This design was run with modified .lib files in place of the original ASAP7 PDK's. Gate delays, capacitances and power were changed (see the excerpt below), so these are not the results of the original ASAP7. The PDK's .lef, .gds and wire RC files are unchanged.

[config.mk]
export PLATFORM = asap7
export DESIGN_NAME = full_event_monitor
export DESIGN_NICKNAME = d
export VERILOG_FILES = /design/src/rtl/full_mon_pkg.sv /design/src/rtl/full_mon_fifo.sv /design/src/rtl/full_event_monitor.sv
export SDC_FILE = /design/constraint.sdc
export NUM_CORES = 1
export LEC_CHECK = 0
export ABC_CLOCK_PERIOD_IN_PS = 275
export BC_NLDM_LIB_FILES = /design/modified/asap7sc7p5t_AO_RVT_FF_nldm_211120.lib /design/modified/asap7sc7p5t_INVBUF_RVT_FF_nldm_220122.lib /design/modified/asap7sc7p5t_OA_RVT_FF_nldm_211120.lib /design/modified/asap7sc7p5t_SIMPLE_RVT_FF_nldm_211120.lib /design/modified/asap7sc7p5t_SEQ_RVT_FF_nldm_220123.lib
export BUFFER_PORTS_ARGS = -buffer_cell BUFx3_ASAP7_75t_R
export CAP_MARGIN = 25
export CORE_MARGIN = 1
export CORE_UTILIZATION = 50
export CORNER = BC
export DETAILED_ROUTE_END_ITERATION = 10
export MAX_ROUTING_LAYER = M5
export PLACE_DENSITY = 0.67
export SLEW_MARGIN = 20
export SYNTH_ARGS = -nofsm -noshare
export SYNTH_HDL_FRONTEND = slang
export SYNTH_SLANG_ARGS = --single-unit
[constraint.sdc]
# times in ps, capacitances in fF
create_clock -name clk -period 275 [get_ports clk]
set_input_delay 27.5 -clock clk [delete_from_list [all_inputs] [get_ports clk]]
set_output_delay 27.5 -clock clk [all_outputs]
set_load 1 [all_outputs]
[src/rtl/full_mon_pkg.sv]
// Shared types and constants for the full-event monitor (state encoding, widths).
package full_mon_pkg;

    typedef enum logic [1:0] {
        IDLE,
        ARMED,
        TIMED_OUT
    } mon_state_t;

    localparam int PW_DEFAULT = 16;
    localparam int DROP_CNT_W = 8;

endpackage

[src/rtl/full_mon_fifo.sv]
// Synchronous show-ahead FIFO; a push on a full FIFO is accepted only when a pop frees a slot in the same cycle.
module full_mon_fifo #(
    parameter int W     = 16,
    parameter int DEPTH = 4
) (
    input  logic         clk,
    input  logic         rst,
    input  logic         push,
    input  logic [W-1:0] din,
    input  logic         pop,
    output logic [W-1:0] head,
    output logic         empty,
    output logic         full
);

    localparam int AW = (DEPTH > 1) ? $clog2(DEPTH) : 1;
    localparam logic [AW:0] FULL_CNT = (AW + 1)'(DEPTH);

    logic [W-1:0]  mem [DEPTH];
    logic [AW-1:0] wr_ptr;
    logic [AW-1:0] rd_ptr;
    logic [AW:0]   count;
    logic          do_push;
    logic          do_pop;

    assign empty   = (count == '0);
    assign full    = (count == FULL_CNT);
    assign do_pop  = pop & ~empty;
    assign do_push = push & (~full | do_pop);
    assign head    = empty ? '0 : mem[rd_ptr];

    always_ff @(posedge clk) begin
        if (rst) begin
            wr_ptr <= '0;
            rd_ptr <= '0;
            count  <= '0;
            for (int i = 0; i < DEPTH; i++) begin
                mem[i] <= '0;
            end
        end else begin
            if (do_push) begin
                mem[wr_ptr] <= din;
                wr_ptr      <= wr_ptr + 1'b1;
            end
            if (do_pop) begin
                rd_ptr <= rd_ptr + 1'b1;
            end
            case ({do_push, do_pop})
                2'b10:   count <= count + 1'b1;
                2'b01:   count <= count - 1'b1;
                default: count <= count;
            endcase
        end
    end

endmodule

[src/rtl/full_event_monitor.sv]
// Measures cycles between rising edges of sig_in, queues them, and flags missing events.
// Optional FULL_MON_DROP_CNT_EN adds a saturating drop_cnt output counting discarded events.
module full_event_monitor
    import full_mon_pkg::*;
#(
    parameter int PW      = PW_DEFAULT,
    parameter int DEPTH   = 4,
    parameter int TIMEOUT = 40000
) (
    input  logic          clk,
    input  logic          rst,
    input  logic          sig_in,
    output logic          ev_valid,
    input  logic          ev_ready,
    output logic [PW-1:0] ev_period,
    output logic          timeout,
    output logic          overflow
`ifdef FULL_MON_DROP_CNT_EN
    ,
    output logic [DROP_CNT_W-1:0] drop_cnt
`endif
);

    localparam logic [PW-1:0] CNT_MAX = {PW{1'b1}};
    localparam logic [PW-1:0] TO_VAL  = PW'(TIMEOUT);

    mon_state_t    state;
    mon_state_t    next_state;
    logic          sig_q;
    logic          rise;
    logic [PW-1:0] cnt;
    logic [PW-1:0] cnt_next;
    logic [PW-1:0] elapsed;
    logic          push;
    logic          fifo_empty;
    logic          fifo_full;
    logic          dropped;

    assign rise    = sig_in & ~sig_q;
    assign elapsed = (cnt == CNT_MAX) ? cnt : cnt + 1'b1;

    always_ff @(posedge clk) begin
        if (rst) begin
            state <= IDLE;
            sig_q <= 1'b0;
            cnt   <= '0;
        end else begin
            state <= next_state;
            sig_q <= sig_in;
            cnt   <= cnt_next;
        end
    end

    // Every event after the first closes a period; a late event still reports its (possibly saturated) gap.
    always_comb begin
        next_state = state;
        cnt_next   = cnt;
        push       = 1'b0;
        unique case (state)
            IDLE: begin
                if (rise) begin
                    cnt_next   = '0;
                    next_state = ARMED;
                end
            end
            ARMED: begin
                if (rise) begin
                    push     = 1'b1;
                    cnt_next = '0;
                end else begin
                    cnt_next = elapsed;
                    if (elapsed >= TO_VAL) begin
                        next_state = TIMED_OUT;
                    end
                end
            end
            TIMED_OUT: begin
                if (rise) begin
                    push       = 1'b1;
                    cnt_next   = '0;
                    next_state = ARMED;
                end else begin
                    cnt_next = elapsed;
                end
            end
            default: next_state = IDLE;
        endcase
    end

    always_comb begin
        timeout = (state == TIMED_OUT);
    end

    full_mon_fifo #(
        .W     (PW),
        .DEPTH (DEPTH)
    ) u_fifo (
        .clk   (clk),
        .rst   (rst),
        .push  (push),
        .din   (elapsed),
        .pop   (ev_ready),
        .head  (ev_period),
        .empty (fifo_empty),
        .full  (fifo_full)
    );

    assign ev_valid = ~fifo_empty;
    assign dropped  = push & fifo_full & ~ev_ready;

    always_ff @(posedge clk) begin
        if (rst) begin
            overflow <= 1'b0;
        end else if (dropped) begin
            overflow <= 1'b1;
        end
    end

`ifdef FULL_MON_DROP_CNT_EN
    always_ff @(posedge clk) begin
        if (rst) begin
            drop_cnt <= '0;
        end else if (dropped && (drop_cnt != {DROP_CNT_W{1'b1}})) begin
            drop_cnt <= drop_cnt + 1'b1;
        end
    end
`endif

endmodule
[asap7_excerpts/config.mk]
# Some lines of asap7/config.mk
# The design's config.mk overrides what is set with ?=.
export DONT_USE_CELLS          = *x1p*_ASAP7* *xp*_ASAP7*
export DONT_USE_CELLS          += SDF* ICG*
export PLACE_DENSITY ?= 0.60
export MIN_ROUTING_LAYER       ?= M2
export MIN_CLK_ROUTING_LAYER   ?= M4
export MAX_ROUTING_LAYER       ?= M7
[asap7_excerpts/tech.lef]
# Some lines of asap7/lef/asap7_tech_1x_201209.lef
LAYER M1
  TYPE ROUTING ;
  DIRECTION VERTICAL ;
  PITCH 0.036 ;
  WIDTH 0.018 ;
END M1
LAYER M2
  TYPE ROUTING ;
  DIRECTION HORIZONTAL ;
  WIDTH 0.018 ;
  PITCH 0.045 0.036 ;
END M2
LAYER M3
  TYPE ROUTING ;
  DIRECTION VERTICAL ;
  PITCH 0.036 ;
  WIDTH 0.018 ;
END M3
LAYER M4
  TYPE ROUTING ;
  DIRECTION HORIZONTAL ;
  PITCH 0.048 ;
  WIDTH 0.024 ;
END M4
LAYER M5
  TYPE ROUTING ;
  DIRECTION VERTICAL ;
  PITCH 0.048 ;
  WIDTH 0.024 ;
END M5
LAYER M6
  TYPE ROUTING ;
  DIRECTION HORIZONTAL ;
  PITCH 0.064 ;
  WIDTH 0.032 ;
END M6
LAYER M7
  TYPE ROUTING ;
  DIRECTION VERTICAL ;
  PITCH 0.064 ;
  WIDTH 0.032 ;
  TYPE ROUTING ;
  DIRECTION VERTICAL ;
END M7
# Some lines of asap7/lef/asap7sc7p5t_28_R_1x_220121a.lef
SITE asap7sc7p5t
  CLASS CORE ;
  SIZE 0.054 BY 0.270 ;
END asap7sc7p5t
[asap7_excerpts/setRC.tcl]
# Some lines of asap7/setRC.tcl
# Resistance in kohm and capacitance in fF, per um of wire. Final timing uses extracted values instead.
set_layer_rc -layer M2 -resistance 4.62311E-02 -capacitance 1.84542E-01
set_layer_rc -layer M3 -resistance 3.63251E-02 -capacitance 1.53955E-01
set_layer_rc -layer M4 -resistance 2.03083E-02 -capacitance 1.89434E-01
set_layer_rc -layer M5 -resistance 1.93005E-02 -capacitance 1.71593E-01
set_layer_rc -layer M6 -resistance 1.18619E-02 -capacitance 1.76146E-01
set_layer_rc -layer M7 -resistance 1.25311E-02 -capacitance 1.47030E-01
set_wire_rc -signal -resistance 3.23151E-02 -capacitance 1.73323E-01
set_wire_rc -clock -resistance 5.13971E-02 -capacitance 1.44549E-01
[asap7_excerpts/modified/cells.lib]
/* modified .lib (not the original values) */
/* An excerpt, not the whole library; the values are the modified ones that the flow read. It holds,
   for a selection of cell families, the type with the most total area after synthesis (run 1). It
   also covers part of the worst setup path after synthesis (run 1). Delay tables are given for some
   arcs of that path, cut to the rows and columns near its slews and loads. Where several tables fit
   an arc's edges, the slowest sets its delay; tables that set no delay on this path are left out.
   Further tables are examples, with their first few index points only. Units and nominal
   conditions, the same in each file, are given once. Everything else is left out. */
/* /design/modified/asap7sc7p5t_AO_RVT_FF_nldm_211120.lib (modified) */
library (asap7sc7p5t_AO_RVT_FF_nldm_211120) {
  delay_model : table_lookup;
  capacitive_load_unit (1,ff);
  leakage_power_unit : "1pW";
  time_unit : "1ps";
  voltage_unit : "1V";
  input_threshold_pct_fall : 50;
  input_threshold_pct_rise : 50;
  nom_voltage : 0.77;
  output_threshold_pct_fall : 50;
  output_threshold_pct_rise : 50;
  slew_lower_threshold_pct_fall : 10;
  slew_lower_threshold_pct_rise : 10;
  slew_upper_threshold_pct_fall : 90;
  slew_upper_threshold_pct_rise : 90;
  lu_table_template (delay_template_7x7_x1) {
    variable_1 : input_net_transition;
    variable_2 : total_output_net_capacitance;
  }
  cell (AO21x1_ASAP7_75t_R) {
    area : 0.08748;
    leakage_power () {
      value : 84.4756;
    }
    pin (Y) {
      direction : output;
      function : "(A1 * A2) + (B)";
      max_capacitance : 46.08;
      timing () {
        related_pin : "A1";
        timing_sense : positive_unate;
        timing_type : combinational;
        cell_rise (delay_template_7x7_x1) {
          index_1 ("5, 10");
          index_2 ("0.72, 1.44, 2.88");
          values ( \
            "13.6591, 16.1789, 20.6923", \
            "14.6317, 17.1556, 21.663" \
          );
        }
      }
    }
    pin (A1) {
      direction : input;
      capacitance : 0.564207;
    }
    pin (A2) {
      direction : input;
      capacitance : 0.577097;
    }
    pin (B) {
      direction : input;
      capacitance : 0.577361;
    }
  }
}
/* /design/modified/asap7sc7p5t_INVBUF_RVT_FF_nldm_220122.lib (modified) */
library (asap7sc7p5t_INVBUF_RVT_FF_nldm_211120) {
  lu_table_template (delay_template_7x7_x1) {
    variable_1 : input_net_transition;
    variable_2 : total_output_net_capacitance;
  }
  cell (BUFx2_ASAP7_75t_R) {
    area : 0.0729;
    leakage_power () {
      value : 55.6663;
    }
    pin (Y) {
      direction : output;
      function : "A";
      max_capacitance : 92.16;
    }
    pin (A) {
      direction : input;
      capacitance : 0.461634;
    }
  }
  cell (BUFx6f_ASAP7_75t_R) {
    area : 0.1458;
    pin (Y) {
      direction : output;
      function : "A";
      max_capacitance : 184.32;
      timing () {
        related_pin : "A";
        timing_sense : positive_unate;
        timing_type : combinational;
        cell_fall (delay_template_7x7_x1) {
          index_1 ("5, 10");
          index_2 ("2.88, 5.76, 11.52, 23.04");
          values ( \
            "9.91278, 11.299, 13.6286, 17.7613", \
            "11.3603, 12.7365, 15.0832, 19.2075" \
          );
        }
      }
    }
    pin (A) {
      direction : input;
      capacitance : 1.06653;
    }
  }
  cell (INVx1_ASAP7_75t_R) {
    area : 0.04374;
    leakage_power () {
      value : 22.5052;
    }
    pin (Y) {
      direction : output;
      function : "!A";
      max_capacitance : 46.08;
      timing () {
        related_pin : "A";
        timing_sense : negative_unate;
        timing_type : combinational;
        cell_rise (delay_template_7x7_x1) {
          index_1 ("5, 10, 20");
          index_2 ("0.72, 1.44, 2.88");
          values ( \
            "5.14806, 7.10554, 10.9386", \
            "6.61307, 8.77241, 12.5882", \
            "8.68634, 11.5546, 16.0743" \
          );
        }
      }
    }
    pin (A) {
      direction : input;
      capacitance : 0.622182;
    }
  }
}
/* /design/modified/asap7sc7p5t_OA_RVT_FF_nldm_211120.lib (modified) */
library (asap7sc7p5t_OA_RVT_FF_nldm_211120) {
  lu_table_template (delay_template_7x7_x1) {
    variable_1 : input_net_transition;
    variable_2 : total_output_net_capacitance;
  }
  power_lut_template (power_template_7x7_x1) {
    variable_1 : input_transition_time;
    variable_2 : total_output_net_capacitance;
  }
  cell (OAI21x1_ASAP7_75t_R) {
    area : 0.11664;
    leakage_power () {
      value : 113.553;
    }
    pin (Y) {
      direction : output;
      function : "(!A1 * !A2) + (!B)";
      max_capacitance : 46.08;
      internal_power () {
        related_pin : "B";
        when : "(!A1 * A2)";
        rise_power (power_template_7x7_x1) {
          index_1 ("5, 10");
          index_2 ("0.72, 1.44, 2.88");
          values ( \
            "0.399015, 0.40673, 0.417461", \
            "0.389771, 0.394427, 0.404264" \
          );
        }
      }
    }
    pin (A1) {
      direction : input;
      capacitance : 1.40031;
    }
    pin (A2) {
      direction : input;
      capacitance : 1.21918;
    }
    pin (B) {
      direction : input;
      capacitance : 1.55815;
    }
  }
  cell (OAI22x1_ASAP7_75t_R) {
    area : 0.1458;
    pin (Y) {
      direction : output;
      function : "(!A1 * !A2) + (!B1 * !B2)";
      max_capacitance : 46.08;
      timing () {
        related_pin : "A2";
        timing_sense : negative_unate;
        timing_type : combinational;
        when : "(!A1 * B1 * !B2)";
        cell_rise (delay_template_7x7_x1) {
          index_1 ("10, 20");
          index_2 ("5.76, 11.52");
          values ( \
            "28.7028, 47.6921", \
            "32.6151, 51.6454" \
          );
        }
      }
    }
    pin (A1) {
      direction : input;
      capacitance : 1.35333;
    }
    pin (A2) {
      direction : input;
      capacitance : 1.50876;
    }
    pin (B1) {
      direction : input;
      capacitance : 1.24796;
    }
    pin (B2) {
      direction : input;
      capacitance : 1.41166;
    }
  }
}
/* /design/modified/asap7sc7p5t_SIMPLE_RVT_FF_nldm_211120.lib (modified) */
library (asap7sc7p5t_SIMPLE_RVT_FF_nldm_250407) {
  lu_table_template (delay_template_7x7) {
    variable_1 : input_net_transition;
    variable_2 : total_output_net_capacitance;
  }
  power_lut_template (power_template_7x7) {
    variable_1 : input_transition_time;
    variable_2 : total_output_net_capacitance;
  }
  cell (AND2x2_ASAP7_75t_R) {
    area : 0.08748;
    cell_leakage_power : 109.667;
    leakage_power () {
      value : 109.667;
    }
    pin (Y) {
      direction : output;
      function : "(A * B)";
      max_capacitance : 92.16;
    }
    pin (A) {
      direction : input;
      capacitance : 0.429801;
    }
    pin (B) {
      direction : input;
      capacitance : 0.438528;
    }
  }
  cell (AND3x1_ASAP7_75t_R) {
    area : 0.08748;
    pin (Y) {
      direction : output;
      function : "(A * B * C)";
      max_capacitance : 46.08;
      timing () {
        related_pin : "B";
        timing_sense : positive_unate;
        timing_type : combinational;
        cell_rise (delay_template_7x7) {
          index_1 ("40, 80");
          index_2 ("1.44, 2.88");
          values ( \
            "21.2172, 25.0968", \
            "24.6225, 28.537" \
          );
        }
      }
    }
    pin (A) {
      direction : input;
      capacitance : 0.496525;
    }
    pin (B) {
      direction : input;
      capacitance : 0.46546;
    }
    pin (C) {
      direction : input;
      capacitance : 0.490517;
    }
  }
  cell (NAND2x1_ASAP7_75t_R) {
    area : 0.08748;
    cell_leakage_power : 91.2785;
    leakage_power () {
      value : 91.2785;
    }
    pin (Y) {
      direction : output;
      function : "(!A) + (!B)";
      max_capacitance : 46.08;
      timing () {
        related_pin : "A";
        timing_sense : negative_unate;
        timing_type : combinational;
        cell_rise (delay_template_7x7) {
          index_1 ("5, 10");
          index_2 ("0.72, 1.44, 2.88");
          values ( \
            "6.66925, 8.39119, 11.7384", \
            "8.07882, 9.81105, 13.181" \
          );
        }
      }
    }
    pin (A) {
      direction : input;
      capacitance : 0.895553;
    }
    pin (B) {
      direction : input;
      capacitance : 0.896856;
    }
  }
  cell (NOR2x1_ASAP7_75t_R) {
    area : 0.08748;
    cell_leakage_power : 31.1936;
    leakage_power () {
      value : 31.1936;
    }
    pin (Y) {
      direction : output;
      function : "(!A * !B)";
      max_capacitance : 46.08;
      timing () {
        related_pin : "A";
        timing_sense : negative_unate;
        timing_type : combinational;
        cell_rise (delay_template_7x7) {
          index_1 ("5, 10, 20");
          index_2 ("0.72, 1.44, 2.88");
          values ( \
            "5.69748, 7.28375, 10.3863", \
            "6.72087, 8.35777, 11.4758", \
            "8.03932, 9.99096, 13.4556" \
          );
        }
      }
    }
    pin (A) {
      direction : input;
      capacitance : 1.10033;
    }
    pin (B) {
      direction : input;
      capacitance : 1.11523;
    }
  }
  cell (OR3x1_ASAP7_75t_R) {
    area : 0.08748;
    cell_leakage_power : 67.7102;
    leakage_power () {
      value : 67.7102;
    }
    pin (Y) {
      direction : output;
      function : "(A) + (B) + (C)";
      max_capacitance : 46.08;
      timing () {
        related_pin : "A";
        timing_sense : positive_unate;
        timing_type : combinational;
        cell_fall (delay_template_7x7) {
          index_1 ("10, 20");
          index_2 ("0.72, 1.44");
          values ( \
            "14.2306, 16.1212", \
            "16.3385, 18.2275" \
          );
        }
      }
      internal_power () {
        related_pin : "C";
        rise_power (power_template_7x7) {
          index_1 ("5, 10");
          index_2 ("0.72, 1.44");
          values ( \
            "0.199676, 0.20621", \
            "0.194705, 0.199901" \
          );
        }
      }
    }
    pin (A) {
      direction : input;
      capacitance : 0.653695;
    }
    pin (B) {
      direction : input;
      capacitance : 0.613187;
    }
    pin (C) {
      direction : input;
      capacitance : 0.646268;
    }
  }
  cell (OR4x1_ASAP7_75t_R) {
    area : 0.10206;
    pin (Y) {
      direction : output;
      function : "(A) + (B) + (C) + (D)";
      max_capacitance : 46.08;
      timing () {
        related_pin : "C";
        timing_sense : positive_unate;
        timing_type : combinational;
        cell_fall (delay_template_7x7) {
          index_1 ("20, 40, 80, 160");
          index_2 ("2.88, 5.76");
          values ( \
            "26.0827, 31.9472", \
            "28.4082, 34.335", \
            "32.0173, 38.0663", \
            "38.358, 44.5823" \
          );
        }
      }
      timing () {
        related_pin : "D";
        timing_sense : positive_unate;
        timing_type : combinational;
        cell_fall (delay_template_7x7) {
          index_1 ("5, 10, 20");
          index_2 ("1.44, 2.88, 5.76");
          values ( \
            "20.9828, 24.466, 30.3294", \
            "21.5695, 25.049, 30.9119", \
            "22.69, 26.1693, 32.0216" \
          );
        }
      }
    }
    pin (A) {
      direction : input;
      capacitance : 0.65693;
    }
    pin (B) {
      direction : input;
      capacitance : 0.613645;
    }
    pin (C) {
      direction : input;
      capacitance : 0.612334;
    }
    pin (D) {
      direction : input;
      capacitance : 0.630443;
    }
  }
  cell (XNOR2x2_ASAP7_75t_R) {
    area : 0.16038;
    cell_leakage_power : 145.103;
    leakage_power () {
      value : 145.103;
    }
    pin (Y) {
      direction : output;
      function : "(A * B) + (!A * !B)";
      max_capacitance : 92.16;
      timing () {
        related_pin : "A";
        timing_sense : non_unate;
        timing_type : combinational;
        cell_rise (delay_template_7x7) {
          index_1 ("5, 10, 20");
          index_2 ("1.44, 2.88");
          values ( \
            "22.3941, 24.8429", \
            "23.642, 26.0966", \
            "25.8259, 28.2774" \
          );
        }
      }
    }
    pin (A) {
      direction : input;
      capacitance : 0.887437;
    }
    pin (B) {
      direction : input;
      capacitance : 0.831759;
    }
  }
}
/* /design/modified/asap7sc7p5t_SEQ_RVT_FF_nldm_220123.lib (modified) */
library (asap7sc7p5t_SEQ_RVT_FF_nldm_220123) {
  lu_table_template (delay_template_7x7) {
    variable_1 : input_net_transition;
    variable_2 : total_output_net_capacitance;
  }
  power_lut_template (passive_power_template_7x1) {
    variable_1 : input_transition_time;
  }
  cell (DFFHQNx1_ASAP7_75t_R) {
    area : 0.2916;
    leakage_power () {
      value : 155.219;
    }
    pin (QN) {
      direction : output;
      function : "IQN";
      max_capacitance : 46.08;
      timing () {
        related_pin : "CLK";
        timing_sense : non_unate;
        timing_type : rising_edge;
        cell_fall (delay_template_7x7) {
          index_1 ("5, 10");
          index_2 ("1.44, 2.88, 5.76, 11.52");
          values ( \
            "48.673, 56.5291, 68.5787, 88.6762", \
            "50.7513, 58.6092, 70.6574, 90.735" \
          );
        }
      }
    }
    pin (CLK) {
      direction : input;
      capacitance : 0.584651;
      internal_power () {
        when : "(!D * !QN)";
        fall_power (passive_power_template_7x1) {
          index_1 ("5, 10");
          values ( \
            "0.693441, 0.687844" \
          );
        }
      }
    }
    pin (D) {
      direction : input;
      capacitance : 0.695912;
    }
    ff (IQN,IQNN) {
      clocked_on : "CLK";
      next_state : "!D";
    }
  }
}
# results with the modified .lib
Cells and area after synthesis (run 1), for the excerpt's cell types
Instances and area: DFFHQNx1 (number 93, area 27.119 sq um); OAI21x1 (number 53, area 6.182 sq um); OR3x1 (number 59, area 5.161 sq um); NAND2x1 (number 48, area 4.199 sq um); OAI22x1 (number 26, area 3.791 sq um); BUFx2 (number 44, area 3.208 sq um); AND2x2 (number 24, area 2.100 sq um); INVx1 (number 48, area 2.100 sq um); AO21x1 (number 12, area 1.050 sq um); OR4x1 (number 10, area 1.021 sq um); XNOR2x2 (number 6, area 0.962 sq um); AND3x1 (number 10, area 0.875 sq um); NOR2x1 (number 7, area 0.612 sq um); BUFx6f (number 3, area 0.437 sq um); other types (14) (number 100, area 11.460 sq um); all cells (number 543, area 70.276 sq um).

Cell delays on the worst setup path before layout (run 1)
Ideal clock, no wire load.

Path kind: register -> register. Launch clock arrival: 0.0 ps.

Arcs: DFFHQNx1 (pins CLK->QN, transitions rise->fall, input transition 0.0 ps, fanout 5, load 4.12 fF, cell delay 59.6 ps, output arrival 59.6 ps); OR4x1 (pins C->Y, transitions fall->fall, input transition 41.5 ps, fanout 5, load 3.90 fF, cell delay 30.6 ps, output arrival 90.3 ps); OR3x1 (pins A->Y, transitions fall->fall, input transition 19.2 ps, fanout 1, load 1.06 fF, cell delay 17.1 ps, output arrival 107.4 ps); BUFx6f (pins A->Y, transitions fall->fall, input transition 7.7 ps, fanout 9, load 8.08 fF, cell delay 13.0 ps, output arrival 120.4 ps); OR4x1 (pins D->Y, transitions fall->fall, input transition 8.7 ps, fanout 3, load 2.52 fF, cell delay 24.0 ps, output arrival 144.4 ps); OAI22x1 (pins A2->Y, transitions fall->rise, input transition 14.0 ps, fanout 6, load 6.78 fF, cell delay 33.6 ps, output arrival 178.0 ps); AND3x1 (pins B->Y, transitions rise->rise, input transition 62.9 ps, fanout 2, load 2.01 fF, cell delay 24.7 ps, output arrival 202.7 ps); OA211x2 (pins A1->Y, transitions rise->rise, input transition 14.8 ps, fanout 1, load 0.70 fF, cell delay 26.6 ps, output arrival 229.4 ps).

Data arrival time: 229.4 ps. Required time: 254.2 ps. Setup slack: 24.8 ps.

# results with the modified .lib
==> impl_metrics.env, run 1 <==
export IMPL_avgViaCountPerCell=7.34
export IMPL_combPwrFrac_pct=11.6
export IMPL_rsz0062_at_grt="false"
export IMPL_register_area_um2=27.1
export IMPL_yosysUniqueCellTypes=28
export IMPL_dp_hpwl_um=914
export IMPL_site_row_count=43
export IMPL_worst_path_dominant_cell_family="flip-flops"
export IMPL_finalWirelength_um=1320
export IMPL_vias=4770
export IMPL_syn2layout_area_growth_pct=7.07
export IMPL_ys_seq_elements=93
export IMPL_maxCapViolCount=0
export IMPL_wl_m4_um=93
export IMPL_timing_worst_slew_pin_value_ps=92.1
export IMPL_relSlewSlack_pct=71.2
export IMPL_final_max_slew_viol_count=0
export IMPL_first_global_vias=4328
export IMPL_wire_length_of_the_first_global_routing_pass_um=2140
export IMPL_finalSetupViolations=0
export IMPL_internal_power_w=0.000619
export IMPL_ys_warnings=1
export IMPL_static_leakage_power_nw=50.8
export IMPL_power_share_sequential_pct=56.4
export IMPL_critical_path_max_fanout=14
export IMPL_drive_gt1_share_pct=32.8
export IMPL_fraction_of_power_spent_switching_nets_pct=29.5
export IMPL_m3_length_um=658
export IMPL_post_route_util_pct=54.8
export IMPL_core_area_um2=137
export IMPL_largest_net_degree_at_the_start_of_global_routing=48
export IMPL_sequence_of_cells_on_the_critical_path="BUFx3, NAND2x1, OA211x2, OA21x2, BUFx3"
export IMPL_post_synth_instance_area_um2=70.3
export IMPL_outcome="finished, final reports clean"
export IMPL_setup_worst_path_class="reg2out"
export IMPL_share_clk_of_total_power_pct=32.0
export IMPL_cts_inserted_buffers=9
export IMPL_drc=0
export IMPL_cp_common_cell="BUFx3_ASAP7_75t_R"
export IMPL_multi_input_comb_area_um2=36.7
export IMPL_cp_data_arrival_time_ps=234
export IMPL_placedCellCount=631
export IMPL_mappedNetlistNets=547
export IMPL_drtIter0Drc=122
export IMPL_postCtsSetupBuffers=0
export IMPL_diodes=0
export IMPL_hold_violations=0
export IMPL_post_route_setup_tns_ps=0
export IMPL_period_minus_slack_ps=261
export IMPL_power_switching_w=0.000259
export IMPL_power_density_nw_per_um2=11700
export IMPL_critical_path_n_buffers_inverters=2
export IMPL_crit_path_start_kind="register"
export IMPL_ys_seq_area_share_pct=38.6
export IMPL_cts_htree_levels=3
export IMPL_max_clock_path_buffers=2
export IMPL_detail_route_wirelength_m2_um=543
export IMPL_final_setup_skew_ps=2.68
export IMPL_clock_latency_ps=40
export IMPL_tritoncts_clock_tree="built"
export IMPL_grt_overflow_total=0
export IMPL_cts_root_buf="BUFx4_ASAP7_75t_R"
export IMPL_buffer_ports_inserted=22
export IMPL_dr_pass1_iters=3
export IMPL_required_ps=248
export IMPL_place_gp_congestion=0.552
export IMPL_fmax_mhz=3830
export IMPL_gr_usage_all_layers_pct=11.2
export IMPL_design_portCount=23
export IMPL_post_synth_cell_area_avg_um2=0.129
export IMPL_detail_route_antenna_nets=0
export IMPL_net_count_final=563
export IMPL_peakVddDrop_mv=3.38
export IMPL_floorplan_die_area_um2=192
export IMPL_worst_setup_hold_path_clk_slew_ps=18
export IMPL_chipWidth_um=13.9
export IMPL_initial_standard_cell_utilization_of_the_core_pct=51.2
export IMPL_routed_wire_length_per_instance_um=2.03
export IMPL_layout_worst_path_cycle_share_pct=94.9
export IMPL_finalNonFillerCells=650
export IMPL_fillerInstances=711
export IMPL_cts_num_sinks=93
export IMPL_floorplan_die_height_um=13.9
export IMPL_share_of_flip_flops_with_an_asynchronous_set_or_reset_after_synthesis_pct=0
export IMPL_synthesized_netlist_cell_count=543
export IMPL_ys_flop_type="DFFHQNx1_ASAP7_75t_R"
export IMPL_min_path_type="in2reg"
export IMPL_critical_path_slowest_cell="DFFHQNx2_ASAP7_75t_R"
export IMPL_timing_critical_path_slowest_cell_delay_ps=89
export IMPL_worst_setup_path_end_kind="output port"
power groups by stage:
stage,registers [W],clock network (W),logic (W)
final,0.000495,0.000280,0.000102
after global routing,0.000495,0.000299,0.000107
after CTS,0.000496,0.000284,0.000102
after detailed placement,0.000514,0,0.000101
after global placement,0.000514,0,0.000101
after floorplan,0.000513,0,0.0000878
sequential cells by signal, indices dropped and copies added (netlist names), named ones only:
| name | count |
|---|---|
| cnt | 16 |
| overflow | 1 |
| sig_q | 1 |
| state | 2 |
| u_fifo.count | 3 |
| u_fifo.mem | 64 |
| u_fifo.rd_ptr | 2 |
| u_fifo.wr_ptr | 2 |
layout make-up:
type	instances	share of cell area (%)
Multi-Input combinational cell	347	48.8
Sequential cell	93	36.1
Timing Repair Buffer	60	6.99
Tap cell	86	3.33
Inverter	48	2.81
Clock buffer	11	1.53
Clock inverter	5	0.523
cells by family after synthesis:
| logic type | share of synthesized area (%) |
|---|---|
| AND/OR/NAND/NOR | 22.3 |
| AO/OA/AOI/OAI | 27.6 |
| XOR/XNOR | 2.28 |
| flip-flops | 38.6 |
| buffers and inverters | 9.21 |
layout by cell type (no fill, tap or decap), types with 10 or more instances in the layout:
cell | Yosys | layout
OAI21x1_ASAP7_75t_R | 53 | 53
OA21x2_ASAP7_75t_R | 24 | 24
AND3x1_ASAP7_75t_R | 10 | 10
AO21x1_ASAP7_75t_R | 12 | 12
OAI22x1_ASAP7_75t_R | 26 | 26
OA211x2_ASAP7_75t_R | 36 | 36
OR3x1_ASAP7_75t_R | 59 | 59
OR2x2_ASAP7_75t_R | 10 | 10
BUFx3_ASAP7_75t_R | 7 | 56
OR4x1_ASAP7_75t_R | 10 | 10
INVx1_ASAP7_75t_R | 48 | 47
AND2x2_ASAP7_75t_R | 24 | 24
DFFHQNx1_ASAP7_75t_R | 93 | 92
NAND2x1_ASAP7_75t_R | 48 | 48
synthesized netlist by cell type, drive strengths merged, types with 4 or more instances:
master,instances,area share (%)
OA211,36,6.0
OA21,24,3.5
OAI21,53,8.8
BUF,55,6.2
OAI22,26,5.4
INV,48,3.0
AND4,4,0.58
XNOR2,6,1.4
XOR2,4,0.91
NOR2,7,0.87
AND2,24,3.0
AOI21,4,0.66
DFFHQN,93,39
OR3,59,7.3
OR4,10,1.5
NAND2,48,6.0
OR2,10,1.2
AO21,12,1.5
AND3,10,1.2
worst paths after layout:
check / cells after the start / end / start / slack, ps
max reg2reg: 6 / u_fifo.mem[3][6] / state[1] / 25
min reg2reg: 1 / overflow / overflow / 48
max: 5 / ev_period[4] / register / 14
min: 3 / overflow / rst / 4
through the flow:
step                      setup slack (ps)  cell area, µm²  hold WS, ps  total power [W]
after floorplan                       24.8            70.3         25.6         0.000601
after global placement                37.1            73.5         36.0         0.000615
after detailed placement              34.5            73.5         36.0         0.000616
after CTS                            0.231            75.2         3.19         0.000882
after global routing                  7.50            75.2         2.87         0.000902
final                                 13.9            75.2         4.02         0.000878
tightest hold or removal path, delay by kind of cell:
family                 cells  cell delay, ps
AOI/OAI and AO/OA          1               9
buffers and inverters      2              24
per-layer routing:
metal  GRT usage, %  share of wire, %
M4             1.60               7.1
M6                -                 0
M2             20.3                41
M3             17.6                50
M7                -                 0
M5             2.29               1.7
timing repair:
| item | 4_1_cts | 5_1_grt |
|---|---|---|
| hold endpoints to repair | 2 | 0 |
| resized for setup | 0 | 1 |
| hold buffers | 3 | 0 |
| endpoints found under the setup margin | 0 | 16 |
Power figures use the tool's default switching activity.
==> run 2: changes to the inputs <==
--- a/config.mk
+++ b/config.mk
@@ -13,8 +13,10 @@
 export CORE_UTILIZATION = 50
 export CORNER = BC
 export DETAILED_ROUTE_END_ITERATION = 10
+export GPL_TIMING_DRIVEN = 0
 export MAX_ROUTING_LAYER = M5
 export PLACE_DENSITY = 0.67
+export REMOVE_ABC_BUFFERS = 1
 export SLEW_MARGIN = 20
 export SYNTH_ARGS = -nofsm -noshare
 export SYNTH_HDL_FRONTEND = slang
# results with the modified .lib
==> impl_metrics.env, run 2 (synthesized netlist as in run 1, its figures left out) <==
export IMPL_grt_overflow_total=0
export IMPL_gr_usage_all_layers_pct=11.1
export IMPL_worst_slack_ps=5.91
export IMPL_wire_length_of_the_first_global_routing_pass_um=2110
export IMPL_first_global_vias=4216
export IMPL_max_clock_path_buffers=2
export IMPL_dp_worst_setup_slack_ps=-27.4
export IMPL_net_count_final=534
export IMPL_finalWirelength_um=1280
export IMPL_outcome="finished, final reports clean"
export IMPL_layout_worst_path_cycle_share_pct=97.9
export IMPL_static_leakage_power_nw=49.2
export IMPL_timing_critical_path_slowest_cell_delay_ps=69
export IMPL_final_cell_mix="DFFHQNx1_ASAP7_75t_R (90), OR3x1_ASAP7_75t_R (56), OAI21x1_ASAP7_75t_R (53)"
export IMPL_cts_num_sinks=93
export IMPL_finalSetupViolations=0
export IMPL_final_setup_skew_ps=3.27
export IMPL_worst_path_dominant_cell_family="simple AND/OR/NAND/NOR gates"
export IMPL_critical_path_cell_count=6
export IMPL_avgViaCountPerCell=7.44
export IMPL_detail_route_antenna_nets=0
export IMPL_chipWidth_um=13.9
export IMPL_floorplan_die_area_um2=192
export IMPL_drive_gt1_share_pct=30.2
export IMPL_min_path_type="in2reg"
export IMPL_critical_path_max_fanout=9
export IMPL_place_gp_congestion=0.579
export IMPL_worst_setup_hold_path_clk_slew_ps=19
export IMPL_hold_path_depth=4
export IMPL_dr_pass1_iters=4
export IMPL_flip_flop_count_of_the_largest_register_all_copies_and_words_added=64
export IMPL_design_portCount=23
export IMPL_fmax_mhz=3720
export IMPL_required_ps=303
export IMPL_register_bank_with_the_most_flops="u_fifo.mem"
export IMPL_dp_hpwl_um=814
export IMPL_peakVddDrop_mv=3.75
export IMPL_post_route_setup_tns_ps=0
export IMPL_finalNonFillerCells=619
export IMPL_cts_htree_levels=3
export IMPL_critical_path_n_buffers_inverters=0
export IMPL_r2r_cells=6
export IMPL_relSlewSlack_pct=56.9
export IMPL_hold_violations=0
export IMPL_cp_data_arrival_time_ps=297
export IMPL_maxCapViolCount=0
export IMPL_site_row_count=43
export IMPL_layout_commonest_cell="DFFHQNx1_ASAP7_75t_R"
export IMPL_power_density_nw_per_um2=11600
export IMPL_syn2layout_area_growth_pct=3.98
export IMPL_diodes=0
export IMPL_top_registers="u_fifo.mem (64), cnt (16), u_fifo.count (3)"
export IMPL_initial_standard_cell_utilization_of_the_core_pct=51.2
export IMPL_placedCellCount=598
export IMPL_rsz0062_at_grt="false"
export IMPL_drtIter0Drc=120
export IMPL_period_minus_slack_ps=269
export IMPL_core_area_um2=137
export IMPL_setup_worst_path_class="reg2reg"
export IMPL_drc=0
export IMPL_vias=4605
export IMPL_final_max_slew_viol_count=0
export IMPL_largest_net_degree_at_the_start_of_global_routing=60
export IMPL_buffer_ports_inserted=22
export IMPL_cts_inserted_buffers=9
export IMPL_sequence_of_cells_on_the_critical_path="OR4x1, OR3x1, OR4x1, OAI22x1, AND3x1, OA211x2"
export IMPL_routed_wire_length_per_instance_um=2.07
export IMPL_tritoncts_clock_tree="built"
export IMPL_clock_latency_ps=40
export IMPL_timing_worst_slew_pin_value_ps=138
export IMPL_cts_root_buf="BUFx4_ASAP7_75t_R"
export IMPL_worst_setup_path_end_kind="register"
export IMPL_crit_path_start_kind="register"
export IMPL_critical_path_slowest_cell="DFFHQNx1_ASAP7_75t_R"
export IMPL_floorplan_die_height_um=13.9
export IMPL_cp_common_cell="OR4x1_ASAP7_75t_R"
==> run 2: cell types whose count changed in the layout (fill, tap and decap cells not counted) <==
cell,before,now
BUFx3_ASAP7_75t_R,56,25
OR3x1_ASAP7_75t_R,59,56
OR3x2_ASAP7_75t_R,0,3
AO21x1_ASAP7_75t_R,12,10
AO21x2_ASAP7_75t_R,0,2
BUFx16f_ASAP7_75t_R,0,2
BUFx5_ASAP7_75t_R,2,0
DFFHQNx1_ASAP7_75t_R,92,90
DFFHQNx2_ASAP7_75t_R,1,3
INVx5_ASAP7_75t_R,2,0
BUFx6f_ASAP7_75t_R,1,2
INVx4_ASAP7_75t_R,0,1
==> run 2: repair_timing <==
action                                  4_1_cts  5_1_grt
hold buffers                                  2        0
resized for setup                             7        1
pin swaps                                     0        1
setup buffers                                 5        0
endpoints found under the setup margin       36        1
hold endpoints to repair                      1        0
==> run 2: final timing paths <==
path	startpoint	slack (ps)	to
setup / recovery	cnt[3]	6	state[0]
setup reg to reg	cnt[3]	6	state[0]
hold reg to reg	overflow	47	overflow
hold / removal	ev_ready	5	u_fifo.rd_ptr[0]
==> run 2: worst register-to-register path, stage delays in order, from the launching register on <==
cell                  delay [ps]
DFFHQNx1_ASAP7_75t_R          69
OR4x1_ASAP7_75t_R             33
OR3x1_ASAP7_75t_R             34
OR4x1_ASAP7_75t_R             28
OAI22x1_ASAP7_75t_R           38
AND3x1_ASAP7_75t_R            27
OA211x2_ASAP7_75t_R           28
==> run 2: power breakdown <==
group / switching [W] / internal, W
logic: 0.0000625 / 0.0000300
registers: 0.00000907 / 0.000492
clock network: 0.000176 / 0.0000765
==> run 2: metal layers <==
layer / track usage, % / share of wire [%] / vias up / wire, µm
M1: - / - / 1836 / -
M2: 20.4 / 42 / 2556 / 535
M3: 16.8 / 50 / 190 / 635
M4: 1.74 / 6.6 / 23 / 85
M5: 2.53 / 2.0 / 0 / 25
M6: - / 0 / 0 / 0
M7: - / 0 / - / 0
==> run 2: layout make-up <==
type                       count  area [µm²]
tap                           86        2.51
inverter                      48        2.11
clock inverter                 4       0.277
sequential                    93        27.2
multi-input combinational    347        36.8
timing repair buffer          31        3.27
clock buffer                  10       0.991
fill                         742        64.2
==> run 2: metrics by stage <==
stage | hold WS (ps) | total power, W | utilization [%] | cell area (µm²)
2_1_floorplan | 19.6 | 0.000586 | - | 65.9
3_3_place_gp | 35.9 | 0.000610 | 51.2 | 70.3
3_5_place_dp | 36.0 | 0.000609 | 51.7 | 71.0
4_1_cts | 3.46 | 0.000852 | 53.2 | 73.1
5_1_grt | 3.63 | 0.000870 | 53.2 | 73.1
6_report | 4.80 | 0.000847 | 53.2 | 73.1
==> run 3: changes to the inputs <==
--- a/config.mk
+++ b/config.mk
@@ -20,4 +20,6 @@
 export SLEW_MARGIN = 20
 export SYNTH_ARGS = -nofsm -noshare
 export SYNTH_HDL_FRONTEND = slang
+export SYNTH_HIERARCHICAL = 1
+export SYNTH_MINIMUM_KEEP_SIZE = 0
 export SYNTH_SLANG_ARGS = --single-unit
# results with the modified .lib
==> impl_metrics.env, run 3 <==
export IMPL_outcome="finished, final reports clean"
export IMPL_cts_inserted_buffers=9
export IMPL_peakVddDrop_mv=2.87
export IMPL_post_synth_instance_area_um2=73.8
export IMPL_tritoncts_clock_tree="built"
export IMPL_synthesized_netlist_cell_count=597
export IMPL_finalWirelength_um=1410
export IMPL_diodes=0
export IMPL_ys_seq_elements=93
export IMPL_static_leakage_power_nw=54.7
export IMPL_timing_worst_slew_pin_value_ps=127
export IMPL_fillerInstances=800
export IMPL_buffer_ports_inserted=22
export IMPL_worst_setup_path_end_kind="register"
export IMPL_dp_hpwl_um=877
export IMPL_cts_htree_levels=3
export IMPL_final_max_slew_viol_count=0
export IMPL_vias=5052
export IMPL_initial_standard_cell_utilization_of_the_core_pct=51.4
export IMPL_final_setup_skew_ps=2.76
export IMPL_synth_cells_most_frequent="DFFHQNx1_ASAP7_75t_R (93), NOR2x1_ASAP7_75t_R (62), INVx1_ASAP7_75t_R (58)"
export IMPL_first_global_vias=4625
export IMPL_largest_net_degree_at_the_start_of_global_routing=44
export IMPL_net_count_final=593
export IMPL_max_clock_path_buffers=2
export IMPL_critical_path_max_fanout=9
export IMPL_site_row_count=44
export IMPL_drtIter0Drc=94
export IMPL_post_synth_cell_area_avg_um2=0.124
export IMPL_clock_latency_ps=41
export IMPL_register_bank_with_the_most_flops="u_fifo/mem"
export IMPL_cts_root_buf="BUFx4_ASAP7_75t_R"
export IMPL_yosys_cell_count_top_type="DFFHQNx1_ASAP7_75t_R"
export IMPL_top_registers="u_fifo/mem (64), cnt (16), u_fifo/count (3)"
export IMPL_place_gp_congestion=0.586
export IMPL_ys_seq_area_share_pct=36.7
export IMPL_avgViaCountPerCell=7.42
export IMPL_synth_area_top_cells="DFFHQNx1_ASAP7_75t_R (37%), OA211x2_ASAP7_75t_R (7.7%), NOR2x1_ASAP7_75t_R (7.3%)"
export IMPL_floorplan_die_area_um2=200
export IMPL_yosysUniqueCellTypes=37
export IMPL_dr_pass1_iters=4
export IMPL_detail_route_antenna_nets=0
export IMPL_drive_gt1_share_pct=32.0
export IMPL_final_cell_mix="DFFHQNx1_ASAP7_75t_R (91), NOR2x1_ASAP7_75t_R (62), INVx1_ASAP7_75t_R (57)"
export IMPL_layout_worst_path_cycle_share_pct=97.4
export IMPL_grt_overflow_total=0
export IMPL_relSlewSlack_pct=60.4
export IMPL_wire_length_of_the_first_global_routing_pass_um=2240
export IMPL_post_synth_top_area_fraction_pct=36.7
export IMPL_share_of_flip_flops_with_an_asynchronous_set_or_reset_after_synthesis_pct=0
export IMPL_maxCapViolCount=0
export IMPL_fmax_mhz=3730
export IMPL_ys_flop_type="DFFHQNx1_ASAP7_75t_R"
export IMPL_worst_setup_hold_path_clk_slew_ps=19
export IMPL_cp_data_arrival_time_ps=298
export IMPL_rsz0062_at_grt="false"
export IMPL_syn2layout_area_growth_pct=4.68
export IMPL_chipWidth_um=14.2
export IMPL_synthDominantAreaCellType="DFFHQNx1_ASAP7_75t_R"
export IMPL_post_route_util_pct=53.8
export IMPL_period_minus_slack_ps=268
export IMPL_gr_usage_all_layers_pct=11.6
export IMPL_hold_violations=0
export IMPL_finalSetupViolations=0
export IMPL_layout_commonest_cell="DFFHQNx1_ASAP7_75t_R"
export IMPL_drc=0
export IMPL_design_portCount=23
export IMPL_power_density_nw_per_um2=10600
export IMPL_cts_num_sinks=93
export IMPL_floorplan_die_height_um=14.2
export IMPL_routed_wire_length_per_instance_um=2.07
export IMPL_core_area_um2=144
export IMPL_worst_hold_slack_ps=2.62
export IMPL_required_ps=305
export IMPL_ys_warnings=33
export IMPL_crit_path_start_kind="register"
export IMPL_setup_worst_path_class="reg2reg"
export IMPL_min_path_type="in2reg"
export IMPL_flip_flop_count_of_the_largest_register_all_copies_and_words_added=64
run 3: layer usage:
metal | GRT usage, % | routed length (µm) | up-vias
M6 | - | 0 | 0
M4 | 2.05 | 108 | 24
M3 | 18.1 | 692 | 232
M5 | 2.54 | 29 | 0
M1 | - | - | 2006
M7 | - | 0 | -
M2 | 20.7 | 580 | 2790
run 3: cell type report:
cell class	count	area (µm²)	area share, %
Tap cell	88	2.57	3.32
Multi-Input combinational cell	396	40.2	52.0
Inverter	60	2.68	3.47
Sequential cell	93	27.1	35.1
Clock buffer	12	1.27	1.64
Clock inverter	3	0.204	0.264
Timing Repair Buffer	29	3.21	4.15
run 3: report_power, final:
| group | internal (W) | total, W | switching, W |
|---|---|---|---|
| logic | 0.0000128 | 0.0000514 | 0.0000386 |
| clock network | 0.0000980 | 0.000277 | 0.000179 |
| registers | 0.000485 | 0.000488 | 0.00000249 |
| total | 0.000596 | 0.000816 | 0.000220 |
run 3: final timing paths:
path / start / to / slack (ps) / cells after the start
worst max-delay path: cnt[1] / state[1] / 7 / 6
worst min-delay path: rst / cnt[11] / 3 / 2
worst max register to register: cnt[1] / state[1] / 7 / 6
worst min register to register: u_fifo/mem[1][13] / u_fifo/mem[1][13] / 59 / 2
run 3: cell families (layout without fill, tap and decap cells):
kind of cell	Yosys count	in the layout	synth area share [%]
AO/OA/AOI/OAI	179	179	26.4
XOR/XNOR	13	13	2.82
buffers and inverters	108	104	9.05
flip-flops	93	93	36.7
AND/OR/NAND/NOR	204	204	25.0
run 3: repair_timing:
item	in CTS	in global routing
setup buffers	2	0
hold buffers	2	0
gates resized for setup	4	1
setup endpoints to repair	48	1
endpoints found under the hold margin	1	0
run 3: stage by stage:
| stage | setup WS (ps) | setup TNS [ps] | cell area (µm²) | power, W | cells |
|---|---|---|---|---|---|
| 6_report | 7.14 | 0 | 77.3 | 0.000816 | 681 |
| 5_1_grt | 0.505 | 0 | 77.3 | 0.000835 | 681 |
| 4_1_cts | 9.23 | 0 | 77.2 | 0.000819 | 681 |
| 3_5_place_dp | -41.1 | -1293 | 75.3 | 0.000556 | 662 |
| 3_3_place_gp | -140 | -4364 | 74.3 | 0.000554 | 659 |
| 2_1_floorplan | -77.0 | -1232 | 69.8 | 0.000537 | 549 |
run 3: critical path, cell delays in order (launching register included):
cell and delay, ps:
DFFHQNx1_ASAP7_75t_R 71, OR4x1_ASAP7_75t_R 33, OR4x1_ASAP7_75t_R 39, OA21x2_ASAP7_75t_R 34
AOI21x1_ASAP7_75t_R 21, AO32x1_ASAP7_75t_R 31, AO33x2_ASAP7_75t_R 26
